File: src/rtl/ram_arbiter.sv
// Shares the 256x16 data RAM between the CPU memory stage (fixed priority per port)
// and a host/debug port. Define RAM_ARB_STALL_EN to bound host waiting by stalling the CPU.
module ram_arbiter #(
  parameter int AWIDTH     = 8,
  parameter int DWIDTH     = 16,
  parameter int STARVE_MAX = 4
) (
  input  logic              clk,
  input  logic              rst,
  input  logic              cpu_rd,
  input  logic              cpu_wr,
  input  logic [AWIDTH-1:0] cpu_raddr,
  input  logic [AWIDTH-1:0] cpu_waddr,
  input  logic [DWIDTH-1:0] cpu_wdata,
  output logic [DWIDTH-1:0] cpu_rdata,
  output logic              cpu_stall,
  input  logic              h_req,
  input  logic              h_we,
  input  logic [AWIDTH-1:0] h_addr,
  input  logic [DWIDTH-1:0] h_wdata,
  output logic              h_gnt,
  output logic              h_rvalid,
  output logic [DWIDTH-1:0] h_rdata,
  output logic              ram_rd,
  output logic              ram_wr,
  output logic [AWIDTH-1:0] ram_raddr,
  output logic [AWIDTH-1:0] ram_waddr,
  output logic [DWIDTH-1:0] ram_wdata,
  input  logic [DWIDTH-1:0] ram_rdata
);

  typedef enum logic [1:0] {
    ST_IDLE = 2'd0,
    ST_WAIT = 2'd1,
    ST_RESP = 2'd2
  } state_t;

  state_t            state_r;
  state_t            state_next_s;
  logic              port_free_s;
  logic              gnt_s;
  logic              force_s;
  logic              starved_s;
  logic              h_rd_gnt_s;
  logic              h_wr_gnt_s;
  logic              rvalid_s;
  logic [DWIDTH-1:0] h_rdata_r;

  // The host needs the read port for reads and the write port for writes.
  always_comb begin
    port_free_s = h_we ? ~cpu_wr : ~cpu_rd;
  end

`ifdef RAM_ARB_STALL_EN
  localparam int CW = (STARVE_MAX < 1) ? 1 : $clog2(STARVE_MAX + 1);

  logic [CW-1:0] wait_cnt_r;
  logic [CW-1:0] wait_cnt_next_s;

  // Starvation detect: counter has reached its saturation value.
  always_comb begin
    starved_s = (wait_cnt_r == CW'(STARVE_MAX));
  end

  // Count only WAIT cycles without a grant; anything else clears it.
  always_comb begin
    wait_cnt_next_s = {CW{1'b0}};
    if ((state_r == ST_WAIT) && h_req && !gnt_s) begin
      if (starved_s) begin
        wait_cnt_next_s = wait_cnt_r;
      end else begin
        wait_cnt_next_s = wait_cnt_r + CW'(1);
      end
    end else begin
      wait_cnt_next_s = {CW{1'b0}};
    end
  end

  // Wait counter register.
  always_ff @(posedge clk) begin
    if (rst) begin
      wait_cnt_r <= {CW{1'b0}};
    end else begin
      wait_cnt_r <= wait_cnt_next_s;
    end
  end
`else
  localparam int unused_starve_max = STARVE_MAX;

  // Pure fixed priority: the host is never forced in.
  always_comb begin
    starved_s = 1'b0;
  end
`endif

  // Next-state and grant decode.
  always_comb begin
    state_next_s = state_r;
    gnt_s        = 1'b0;
    force_s      = 1'b0;
    if (rst) begin
      state_next_s = ST_IDLE;
    end else begin
      case (state_r)
        ST_IDLE: begin
          if (!h_req) begin
            state_next_s = ST_IDLE;
          end else if (port_free_s) begin
            gnt_s        = 1'b1;
            state_next_s = h_we ? ST_IDLE : ST_RESP;
          end else begin
            state_next_s = ST_WAIT;
          end
        end
        ST_WAIT: begin
          // A dropped request is a host protocol violation; abandon quietly.
          if (!h_req) begin
            state_next_s = ST_IDLE;
          end else if (port_free_s) begin
            gnt_s        = 1'b1;
            state_next_s = h_we ? ST_IDLE : ST_RESP;
          end else if (starved_s) begin
            gnt_s        = 1'b1;
            force_s      = 1'b1;
            state_next_s = h_we ? ST_IDLE : ST_RESP;
          end else begin
            state_next_s = ST_WAIT;
          end
        end
        ST_RESP: begin
          state_next_s = ST_IDLE;
        end
        default: begin
          state_next_s = ST_IDLE;
        end
      endcase
    end
  end

  // State register.
  always_ff @(posedge clk) begin
    if (rst) begin
      state_r <= ST_IDLE;
    end else begin
      state_r <= state_next_s;
    end
  end

  // Split the grant per port.
  always_comb begin
    h_rd_gnt_s = gnt_s & ~h_we;
    h_wr_gnt_s = gnt_s & h_we;
  end

  // RAM port steering: CPU passes straight through unless the host holds the port.
  always_comb begin
    ram_rd    = 1'b0;
    ram_wr    = 1'b0;
    ram_raddr = cpu_raddr;
    ram_waddr = cpu_waddr;
    ram_wdata = cpu_wdata;
    if (rst) begin
      ram_rd = 1'b0;
      ram_wr = 1'b0;
    end else begin
      if (h_rd_gnt_s) begin
        ram_rd    = 1'b1;
        ram_raddr = h_addr;
      end else begin
        ram_rd    = cpu_rd;
        ram_raddr = cpu_raddr;
      end
      if (h_wr_gnt_s) begin
        ram_wr    = 1'b1;
        ram_waddr = h_addr;
        ram_wdata = h_wdata;
      end else begin
        ram_wr    = cpu_wr;
        ram_waddr = cpu_waddr;
        ram_wdata = cpu_wdata;
      end
    end
  end

  // RESP is the cycle the RAM returns host data; a reset here abandons the read.
  always_comb begin
    rvalid_s = (state_r == ST_RESP) && !rst;
  end

  // Hold the last host read result for inspection after the pulse.
  always_ff @(posedge clk) begin
    if (rst) begin
      h_rdata_r <= {DWIDTH{1'b0}};
    end else if (rvalid_s) begin
      h_rdata_r <= ram_rdata;
    end else begin
      h_rdata_r <= h_rdata_r;
    end
  end

  // Output drive; read data bypasses the holding register in the valid cycle.
  always_comb begin
    h_gnt     = gnt_s;
    cpu_stall = force_s;
    h_rvalid  = rvalid_s;
    h_rdata   = rvalid_s ? ram_rdata : h_rdata_r;
    cpu_rdata = ram_rdata;
  end

endmodule

File: config.mk
export PLATFORM = asap7
export DESIGN_NAME = ram_arbiter
export DESIGN_NICKNAME = d
export VERILOG_FILES = /design/src/rtl/ram_arbiter.sv
export SDC_FILE = /design/constraint.sdc
export NUM_CORES = 1
export LEC_CHECK = 0
export BUFFER_PORTS_ARGS = -buffer_cell BUFx4_ASAP7_75t_R
export CORE_MARGIN = 1
export CORE_UTILIZATION = 43
export CORNER = TC
export DETAILED_ROUTE_END_ITERATION = 10
export PLACE_DENSITY_LB_ADDON = 0.12
export SYNTH_ARGS = -nofsm -noshare
export SYNTH_HDL_FRONTEND = slang
export SYNTH_SLANG_ARGS = --single-unit
File: constraint.sdc
# times in ps, capacitances in fF
create_clock -name clk -period 479 [get_ports clk]
set_input_delay 95.8 -clock clk [delete_from_list [all_inputs] [get_ports clk]]
set_output_delay 95.8 -clock clk [all_outputs]
set_load 3 [all_outputs]
### After elaboration in Yosys (flattened, before gate mapping)

Index checks and enable logic that the tools add are counted.

* add/subtract/negate cells: 0
* bitwise operators: 8
* mux-type cells: 18
* shifts and indexed selects: 0
* magnitude comparators: 0
* equal/unequal tests: 2
* reduce and logical (&&, ||, !) cells: 6
* multiply operators: 0
* div/mod/pow operators: 0

Operators with widths (number)
* 2-to-1 mux 16 bit: 3
* 2-to-1 mux 8 bit: 4
* 2-to-1 mux 1 bit: 10
* inverter 1 bit: 6
* OR reduction 4 bit: 1
* OR reduction 3 bit: 1
* AND 1 bit: 2
* equality test 2 x 1 -> 1 bit (second input constant): 1
* equality test 2 bit (second input constant): 1
* zero test 2 bit: 1
* 2-to-1 mux 2 bit: 1
* OR reduction 2 bit: 1
* logical AND 1 bit: 1
* zero test 1 bit: 1

* word-level logic and storage cells: 37
* bits in latches: 0
* bits of input ports: 78
* register bits after elaboration: 18
* RAM bits: 0
* output and inout bits: 69
* memories kept: 0
* ROM bits: 0

### Logic depth before layout (Yosys ltp)

Gate-level depths: netlist of run 1.

* depth after elaboration: 9
* gate-level depth with buffers: 6
* gate-level depth less buffers: 5

### Worst setup path before layout of run 1

OpenSTA, ideal clock, no wires.

* path type: input port to output port
* from: input port rst
* to: output port h_rdata[0]
* setup slack: 159.0 ps
* buffers on the path: 1
* cell stages on the path: 5
* arrival time: 224.2 ps
* required time: 383.2 ps
* path through: OR3x2 -> INVx2 -> BUFx3 -> AND2x2 -> OR2x2

* cells in the longest elaborated chain, start to end: 3

RTL lines
* start, declared: RTL line 9 `input logic rst,`
* zero test 1 bit: RTL line 187 `rvalid_s = (state_r == ST_RESP) && !rst;`
* logical AND 1 bit: RTL line 187
* 2-to-1 mux 16 bit
* end, declared: RTL line 23 `output logic [DWIDTH-1:0] h_rdata,`

No other way between the ends.

### Worst setup path in the final report of run 1

* from: register state_r[1]
* to: output port h_rdata[15]

* cells in the longest elaborated chain, start to end: 3

RTL lines
* start, declared: RTL line 38 `state_t state_r;`
* start signal, assigned: RTL line 145 `state_r <= state_next_s;`
* equality test 2 bit: RTL line 187
* logical AND 1 bit: RTL line 187
* 2-to-1 mux 16 bit

No other way between the ends.

==> results.json, run 1 <==
{
  "synthSimpleGateAreaFrac_pct": 36.8,
  "yosys-top-cells-area": "DFFHQNx1 25%, AND2x2 19%, AO21x2 13%",
  "wl_per_cell_um": 1.70,
  "num_rows": 25,
  "die_w_um": 9.02,
  "grt_max_degree": 32,
  "hold_viol_final": 0,
  "core_area_um2": 47.0,
  "fill_cells": 260,
  "worstMarginPinSlew_ps": 129,
  "endpoint_kind": "output port",
  "n_antenna_cell": 0,
  "fin_crit_ps": 412,
  "gp_congestion": 0.522,
  "drt_iter0_drc": 7,
  "drt-total-wl_um": 621,
  "first_global_vias": 2048,
  "p_leak_uw": 0.0413,
  "antenna_left": 0,
  "cp_max_fo": 31,
  "root_buffer": "BUFx2",
  "seq_area_frac_synth_pct": 24.7,
  "yosysTopAreaCellShare_pct": 24.7,
  "slowest_stage": "DFFHQNx1",
  "cts_setup_buffers": 0,
  "ff2ff_setup_slack_ps": 223,
  "maxCapViolCount": 0,
  "post-place-ws_ps": 68.4,
  "syn_nets": 270,
  "syn-cell-area_um2": 21.2,
  "ys_types": 22,
  "max_freq_mhz": 2430,
  "fin_nets": 394,
  "insertion_delay_ps": 45,
  "fin_util_pct": 75.6,
  "grt_pass1_wl_um": 955,
  "async_flop_share_pct": 0,
  "slowest_delay_ps": 69,
  "cts_resized": 0,
  "port_buffers": 145,
  "cts.clk_slew.worst_paths_ps": 32,
  "fin_skew_ps": 3.90,
  "synth_ff_type": "DFFHQNx1",
  "status": "finished clean",
  "cts-htree-levels": 1,
  "fp.dieH_um": 9.02,
  "drc": 0,
  "slew_headroom_pct": 59.6,
  "numCtsBuffers": 3,
  "synth-xor-area-share_pct": 0,
  "cts_buffer_depth": 2,
  "drive_above_1_share_pct": 83.8,
  "rsz0062_at_grt": "false",
  "synthCells": 192,
  "r2r-start": "state_r[1]$_SDFF_PP0_",
  "critical_path_class": "flop to output port",
  "cp-start-kind": "flop",
  "initial_core_util_pct": 45.1,
  "synth_seq_cells": 18,
  "cp-startpoint": "state_r[1]$_SDFF_PP0_",
  "path_cells": "OR3x2 -> INVx2 -> NOR2x1 -> OR2x2 -> BUFx4",
  "cp.arrival_ps": 316,
  "p_per_area_nw_per_um2": 3560,
  "required_ps": 383,
  "hpwl_um": 536,
  "area_growth_pct": 67.6,
  "synth_top_cell_by_area": "DFFHQNx1",
  "min_path_type": "flop to flop",
  "grt_remaining_overflow": 0,
  "yosysWarnings": 1,
  "die_area_um2": 81.4,
  "synth_comb_area_leader": "simple AND/OR/NAND/NOR gates",
  "cts_tree": "done",
  "peakVddDrop_mv": 1.12,
  "period_share_pct": 86.0,
  "syn_area_per_cell_um2": 0.110,
  "cts_sinks": 18,
  "vias_per_cell": 5.56,
  "final_cell_mix": "145 x BUFx4, 47 x AND2x2, 27 x AO21x2",
  "tns_ps": 0,
  "final_max_slew_viol_count": 0,
  "holdBufCountCts": 0,
  "rr_worst_depth": 4,
  "r2r_end": "h_rdata_r[8]$_SDFF_PP0_",
  "synth_adder_area_share_pct": 0,
  "synth_compound_area_share_pct": 24.5,
  "dr_total_vias": 2031,
  "final_common_cell": "BUFx4",
  "dr.pass1.iters": 2,
  "setup_viol": 0,
  "track_usage_pct": 9.27,
  "ios": 147,
  "worstSetupEndpoint": "h_rdata[15]",
  "layout_setup_ws_ps": 67.3
}
## metrics by stage
step | power [uW] | area (um2) | std cells | hold WS [ps]
global placement | 105 | 35.2 | 361 | 68.2
global route | 130 | 35.5 | 365 | 67.7
floorplan | 73.3 | 21.2 | 192 | 62.9
finish | 127 | 35.5 | 365 | 65.2
CTS | 127 | 35.5 | 365 | 65.5
detailed placement | 105 | 35.2 | 361 | 67.1
## worst min-delay path by stage
stage                            end             startpoint  slack, ps  depth (start not counted)
2_1_floorplan  state_r[0]$_SDFF_PP0_  state_r[1]$_SDFF_PP0_         63                          1
3_3_place_gp   state_r[0]$_SDFF_PP0_  state_r[1]$_SDFF_PP0_         68                          1
3_5_place_dp   state_r[0]$_SDFF_PP0_  state_r[1]$_SDFF_PP0_         67                          1
4_1_cts        state_r[0]$_SDFF_PP0_  state_r[1]$_SDFF_PP0_         66                          1
5_1_grt        state_r[0]$_SDFF_PP0_  state_r[1]$_SDFF_PP0_         68                          1
6_report       state_r[0]$_SDFF_PP0_  state_r[1]$_SDFF_PP0_         65                          1
## worst max-delay path, delay by kind of cell, from the launching register on
family	cells	cell delay (ps)
AND/OR/NAND/NOR	3	106
buffers and inverters	2	88
flip-flops	1	69
## cell families after synthesis
| logic type | Yosys count |
|---|---|
| other | 1 |
| AO/OA/AOI/OAI | 52 |
| AND/OR/NAND/NOR | 85 |
| buffers and inverters | 36 |
| flip-flops | 18 |
## synthesized netlist by cell type, types with 4 or more instances
| library cell | number |
|---|---|
| NOR2x1 | 15 |
| BUFx6f | 4 |
| INVx1 | 5 |
| OA21x2 | 16 |
| AND2x2 | 47 |
| AO21x1 | 8 |
| BUFx2 | 19 |
| BUFx3 | 4 |
| DFFHQNx1 | 18 |
| AO21x2 | 27 |
| OR2x2 | 15 |
## per-layer routing
metal	track usage (%)	wire length [um]
M6	0	0
M5	3.98	54
M7	0	0
M2	19.7	228
M3	16.2	234
M4	5.83	104
## final cells by class
type,count,area [um2],area share [%]
well taps,50,1.46,4.10
clock buffers,4,0.335,0.943
multi-input cells,137,13.0,36.6
flip-flops and latches,18,5.25,14.8
inverters,8,0.481,1.35
tie cells,1,0.0437,0.123
repair buffers,147,15.0,42.1
## flip-flops by register name, indices dropped and copies added, names as in the netlist
name / flops
h_rdata_r: 16
state_r: 2
## power by group
group | leakage (uW) | internal [uW] | switching, uW
registers | 0.00395 | 45.1 | 0.332
clock network | 0.000341 | 10.3 | 13.8
logic | 0.0371 | 36.0 | 21.0
No activity file was read; power rests on OpenSTA's default activity.
==> inputs of run 2 (changes only) <==
ABC_AREA = 1   (was default)
CORE_UTILIZATION = 45   (was 43)
==> run 2 against run 1 <==
  * Hold slack got worse by 2.9 ps
  * Clock skew shrank 1.6 ps
  * Clock power is 2% higher
  * Die area is 48% higher
  * Combinational power grew 48%
  * Fmax shrank 5.3%
  * Utilization shrank 11 points
  * Via count up 25%
  * Worst setup slack worse by 23 ps
  * Total power is 22% higher
  * Synthesized cell count rose by 31%
  * Critical path depth grew 1
  * Critical path type is now input pin to output port
==> results.json, run 2 <==
{
  "yosysTopAreaCellShare_pct": 18.5,
  "fin_skew_ps": 2.35,
  "p_leak_uw": 0.0436,
  "port_buffers": 145,
  "cp-start-kind": "input pin",
  "cp.arrival_ps": 339,
  "antenna_left": 0,
  "synth_ff_type": "DFFHQNx1",
  "slew_headroom_pct": 52.9,
  "yosys-top-cells-area": "NAND3x2 19%, OAI21x1 15%, DFFHQNx1 14%",
  "layout_setup_ws_ps": 44.1,
  "wl_per_cell_um": 1.78,
  "totalPowerFinal_uw": 154,
  "syn_area_per_cell_um2": 0.144,
  "cp_max_fo": 19,
  "final_max_slew_viol_count": 0,
  "max_freq_mhz": 2300,
  "cts_resized": 0,
  "setup_viol": 0,
  "reg_top3": "h_rdata_r (16), state_r (2)",
  "grtUsagem4_pct": 4.59,
  "critical_path_class": "input pin to output port",
  "maxCapViolCount": 0,
  "fill_cells": 449,
  "num_rows": 32,
  "synthCells": 252,
  "fp.dieH_um": 11.0,
  "drive_above_1_share_pct": 58.6,
  "cts_buffer_depth": 2,
  "dr.pass1.iters": 3,
  "multiInputGateArea_um2": 25.8,
  "hold_viol_final": 0,
  "insertion_delay_ps": 45,
  "cts.clk_slew.worst_paths_ps": 31,
  "status": "finished clean",
  "peakVddDrop_mv": 1.15,
  "dr_total_vias": 2533,
  "regArea_um2": 5.25,
  "drc": 0,
  "cts_setup_buffers": 0,
  "async_flop_share_pct": 0,
  "dpl_cell_area_um2": 49.5,
  "tns_ps": 0,
  "rsz0062_at_grt": "false",
  "top_usage_layer": "M2",
  "grt_pass1_wl_um": 1260,
  "syn_nets": 330,
  "fin_nets": 449,
  "fin_crit_ps": 435,
  "grt_max_degree": 34,
  "hold_ws_ps": 62.3,
  "die_w_um": 11.0,
  "cts_tree": "done",
  "yosysMostFrequentCell": "OAI21x1",
  "gr-usage-m2_pct": 15.0,
  "yosys-top-cells-count": "48 x OAI21x1, 30 x NAND2x2, 26 x NAND3x1, 23 x BUFx2, 23 x NAND3x2",
  "first_global_vias": 2676,
  "die_area_um2": 120,
  "final_common_cell": "BUFx4",
  "holdBufCountCts": 0,
  "core_area_um2": 77.0,
  "ys_types": 22,
  "numCtsBuffers": 3,
  "grt_remaining_overflow": 0,
  "area_growth_pct": 37.5,
  "initial_core_util_pct": 47.1,
  "drt_iter0_drc": 43,
  "track_usage_pct": 8.02,
  "n_antenna_cell": 0,
  "vias_per_cell": 5.84,
  "design_area_um2": 49.8,
  "gp_congestion": 0.547,
  "required_ps": 383,
  "yosysWarnings": 1,
  "top_register": "h_rdata_r",
  "synth_seq_cells": 18,
  "syn-cell-area_um2": 36.2,
  "cts-htree-levels": 1,
  "seq_area_frac_synth_pct": 14.5,
  "p_per_area_nw_per_um2": 3100,
  "post-place-ws_ps": 45.7,
  "use_m3_pct": 14.4,
  "drt-total-wl_um": 773,
  "cts_sinks": 18,
  "hpwl_um": 656,
  "synth_top_cell_by_area": "NAND3x2",
  "min_path_type": "flop to flop",
  "period_share_pct": 90.8,
  "final_cell_mix": "145 x BUFx4, 48 x OAI21x1, 30 x NAND2x2",
  "worstMarginPinSlew_ps": 151,
  "ios": 147,
  "root_buffer": "BUFx2",
  "largest_register_ffs": 16,
  "endpoint_kind": "output port"
}
run 2: changes by cell type after synthesis, moves of 15 or more:
cell / before / now
OAI21x1: 0 / 48
AND2x2: 47 / 0
NAND2x2: 0 / 30
AO21x2: 27 / 0
NAND3x1: 0 / 26
NAND3x2: 0 / 23
NAND2x1: 2 / 22
AOI21x1: 0 / 16
OA21x2: 16 / 1
OR2x2: 15 / 0
run 2: kinds of logic (layout without fill, tap and decap cells):
group / count (synthesis) / after routing / synth area share (%)
AOI/OAI and AO/OA: 67 / 67 / 21.7
buffers and inverters: 60 / 178 / 14.3
DFF: 18 / 18 / 14.5
other: 1 / 1 / 0.121
and+or+nand+nor: 106 / 106 / 49.4
run 2: worst paths after layout:
path / startpoint / end / slack (ps) / cells past startpoint
worst min register to register: h_rdata_r[12]$_SDFF_PP0_ / h_rdata_r[12]$_SDFF_PP0_ / 62 / 3
worst min-delay path: h_rdata_r[12]$_SDFF_PP0_ / h_rdata_r[12]$_SDFF_PP0_ / 62 / 3
worst max-delay path: rst / h_rdata[15] / 44 / 6
worst max register to register: state_r[1]$_SDFF_PP0_ / h_rdata_r[15]$_SDFF_PP0_ / 215 / 4
run 2: report_power, final:
group | switching, uW | internal, uW | total [uW]
clock | 14.4 | 10.3 | 24.7
sequential | 0.385 | 45.0 | 45.4
combinational | 46.2 | 38.1 | 84.3
run 2: critical path, cell delays in order:
cell and delay [ps]:
BUFx4 24, BUFx3 50, NOR2x2 74, NAND3x1 42
NAND2x1 15, BUFx4 31
run 2: metal layers:
layer  vias up  wire length (um)
M7           -                 0
M6           0                 0
M5           0                90
M4          84               101
M3         173               341
M2        1246               240
M1        1030                 -
run 2: area by class of cell:
| type | count | area share (%) |
|---|---|---|
| tap | 64 | 3.74 |
| multi-input combinational | 173 | 51.7 |
| inverter | 24 | 2.34 |
| sequential | 18 | 10.5 |
| timing repair buffer | 150 | 30.9 |
| tie | 1 | 0.0878 |
| clock buffer | 4 | 0.673 |
run 2: stage by stage:
step | utilization (%) | instances
after floorplan | - | 252
after global placement | 64.3 | 430
after detailed placement | 64.3 | 430
after CTS | 64.7 | 434
after global routing | 64.7 | 434
final | 64.7 | 434
==> inputs of run 3 (changes only) <==
CTS_BUF_LIST = BUFx8_ASAP7_75t_R   (was default)
==> run 3 against run 2 <==
  * Clock power is 74% higher
  * Final area is 0.73% higher
  * Die area stayed put
  * Sequential cell count stayed put
  * Critical path depth stayed put
  * Hold slack better by 0.79 ps
  * Utilization is 0.47 points higher
  * Combinational power hardly changed
  * Fmax is 0.15% lower
  * Total power is 12% higher
  * Register-to-register slack hardly changed
  * Critical path type unchanged
==> results.json, run 3 (synthesized netlist as in run 2, its figures left out) <==
{
  "status": "finished clean",
  "antenna_left": 0,
  "fin_nets": 449,
  "combPwrFrac_pct": 48.6,
  "insertion_delay_ps": 44,
  "cts-htree-levels": 1,
  "critical_path_class": "input pin to output port",
  "numCtsBuffers": 3,
  "peakVddDrop_mv": 1.48,
  "wl_per_cell_um": 1.79,
  "dr_total_vias": 2527,
  "n_antenna_cell": 0,
  "setup_viol": 0,
  "hold_viol_final": 0,
  "required_ps": 383,
  "drc": 0,
  "maxCapViolCount": 0,
  "slowest_delay_ps": 74,
  "die_area_um2": 120,
  "post-place-ws_ps": 45.7,
  "slew_headroom_pct": 52.9,
  "root_buffer": "BUFx8",
  "fin_skew_ps": 1.31,
  "ios": 147,
  "layout_setup_ws_ps": 43.4,
  "cts_setup_buffers": 0,
  "fp.dieH_um": 11.0,
  "core_area_um2": 77.0,
  "first_global_vias": 2687,
  "max_freq_mhz": 2300,
  "port_buffers": 145,
  "multiInputGateArea_um2": 25.8,
  "slowest_stage": "NOR2x2",
  "dr.pass1.iters": 3,
  "dp_cells": 430,
  "rsz0062_at_grt": "false",
  "cp-start-kind": "input pin",
  "fin_crit_ps": 436,
  "largest_register_ffs": 16,
  "path_buf_inv": 3,
  "fill_cells": 449,
  "cp-startpoint": "rst",
  "track_usage_pct": 8.05,
  "crit_top_cell": "BUFx4",
  "hold_path_startpoint": "h_rdata_r[12]$_SDFF_PP0_",
  "cts_tree": "done",
  "grt_pass1_wl_um": 1270,
  "holdBufCountCts": 0,
  "final_cell_mix": "145 x BUFx4, 48 x OAI21x1, 30 x NAND2x2",
  "m4_length_um": 101,
  "cp_top_family": "simple AND/OR/NAND/NOR gates",
  "hpwl_um": 656,
  "top_register": "h_rdata_r",
  "path_cells": "BUFx4 -> BUFx3 -> NOR2x2 -> NAND3x1 -> NAND2x1 -> BUFx4",
  "ff2ff_setup_slack_ps": 215,
  "area_growth_pct": 38.6,
  "p_per_area_nw_per_um2": 3460,
  "drive_above_1_share_pct": 58.6,
  "routed-wl-m3_um": 346,
  "fin_cells": 434,
  "r2r-start": "state_r[1]$_SDFF_PP0_",
  "endpoint_kind": "output port",
  "grt_max_degree": 34,
  "cp.arrival_ps": 340,
  "num_rows": 32,
  "drt_iter0_drc": 53,
  "vias_per_cell": 5.82,
  "cts_resized": 0,
  "die_w_um": 11.0,
  "regArea_um2": 5.25,
  "p_int_uw": 112,
  "cts_buffer_depth": 2,
  "drt-total-wl_um": 776,
  "final_common_cell": "BUFx4",
  "p_sw_uw": 61.4,
  "grt_remaining_overflow": 0,
  "p_leak_uw": 0.0442,
  "worstMarginPinSlew_ps": 151,
  "reg_top3": "h_rdata_r (16), state_r (2)",
  "m2_length_um": 237,
  "clock_power_share_pct": 24.8,
  "gp_congestion": 0.547,
  "cts.clk_slew.worst_paths_ps": 14,
  "final_max_slew_viol_count": 0,
  "tns_ps": 0,
  "initial_core_util_pct": 47.1,
  "period_share_pct": 90.9,
  "seqPwrFrac_pct": 26.5,
  "cp_max_fo": 19,
  "cts_sinks": 18,
  "min_path_type": "flop to flop",
  "power_switching_share_pct": 35.4
}
==> run 3: changes by cell type in the layout (fill, tap and decap cells not counted) <==
cell and change:
BUFx4f -1, BUFx8 +4, BUFx2 -3
==> run 3: path summary, 6_finish.rpt <==
check | end | cells past startpoint
max | h_rdata[15] | 6
min | h_rdata_r[12]$_SDFF_PP0_ | 3
max reg2reg | h_rdata_r[15]$_SDFF_PP0_ | 4
min reg2reg | h_rdata_r[12]$_SDFF_PP0_ | 3
==> run 3: area by class of cell <==
class                      instances  area share [%]
inverter                          24            2.32
tie                                1          0.0871
multi-input combinational        173            51.3
sequential                        18            10.5
timing repair buffer             150            30.7
clock buffer                       4            1.39
tap                               64            3.72
==> run 3: layer usage <==
layer	share of wire, %	track usage [%]	vias to the layer above
M7	0	0	-
M6	0	0	0
M5	12	5.83	0
M4	13	4.69	84
M3	45	14.5	172
M2	31	14.9	1241
M1	-	-	1030
==> run 3: power by group through the flow <==
stage | clock, uW | combinational [uW] | sequential [uW]
2_1_floorplan | 0 | 51.6 | 47.3
3_3_place_gp | 0 | 84.8 | 47.4
3_5_place_dp | 0 | 85.1 | 47.4
4_1_cts | 43.6 | 85.3 | 46.1
5_1_grt | 45.0 | 87.7 | 46.0
6_report | 43.1 | 84.3 | 46.1
==> run 3: tightest hold or removal path, stage by stage, from the launching register on <==
cell and delay, ps:
DFFHQNx1 48, INVx1 9, OAI21x1 9, AOI21x1 9
==> run 3: stage by stage <==
stage / area (um2) / utilization, % / total power (uW) / hold WS [ps]
finish: 50.2 / 65.2 / 173 / 63.1
global route: 50.2 / 65.2 / 179 / 65.6
CTS: 50.2 / 65.2 / 175 / 63.7
detailed placement: 49.5 / 64.3 / 132 / 63.4
global placement: 49.5 / 64.3 / 132 / 62.7
floorplan: 36.2 / - / 98.9 / 61.4
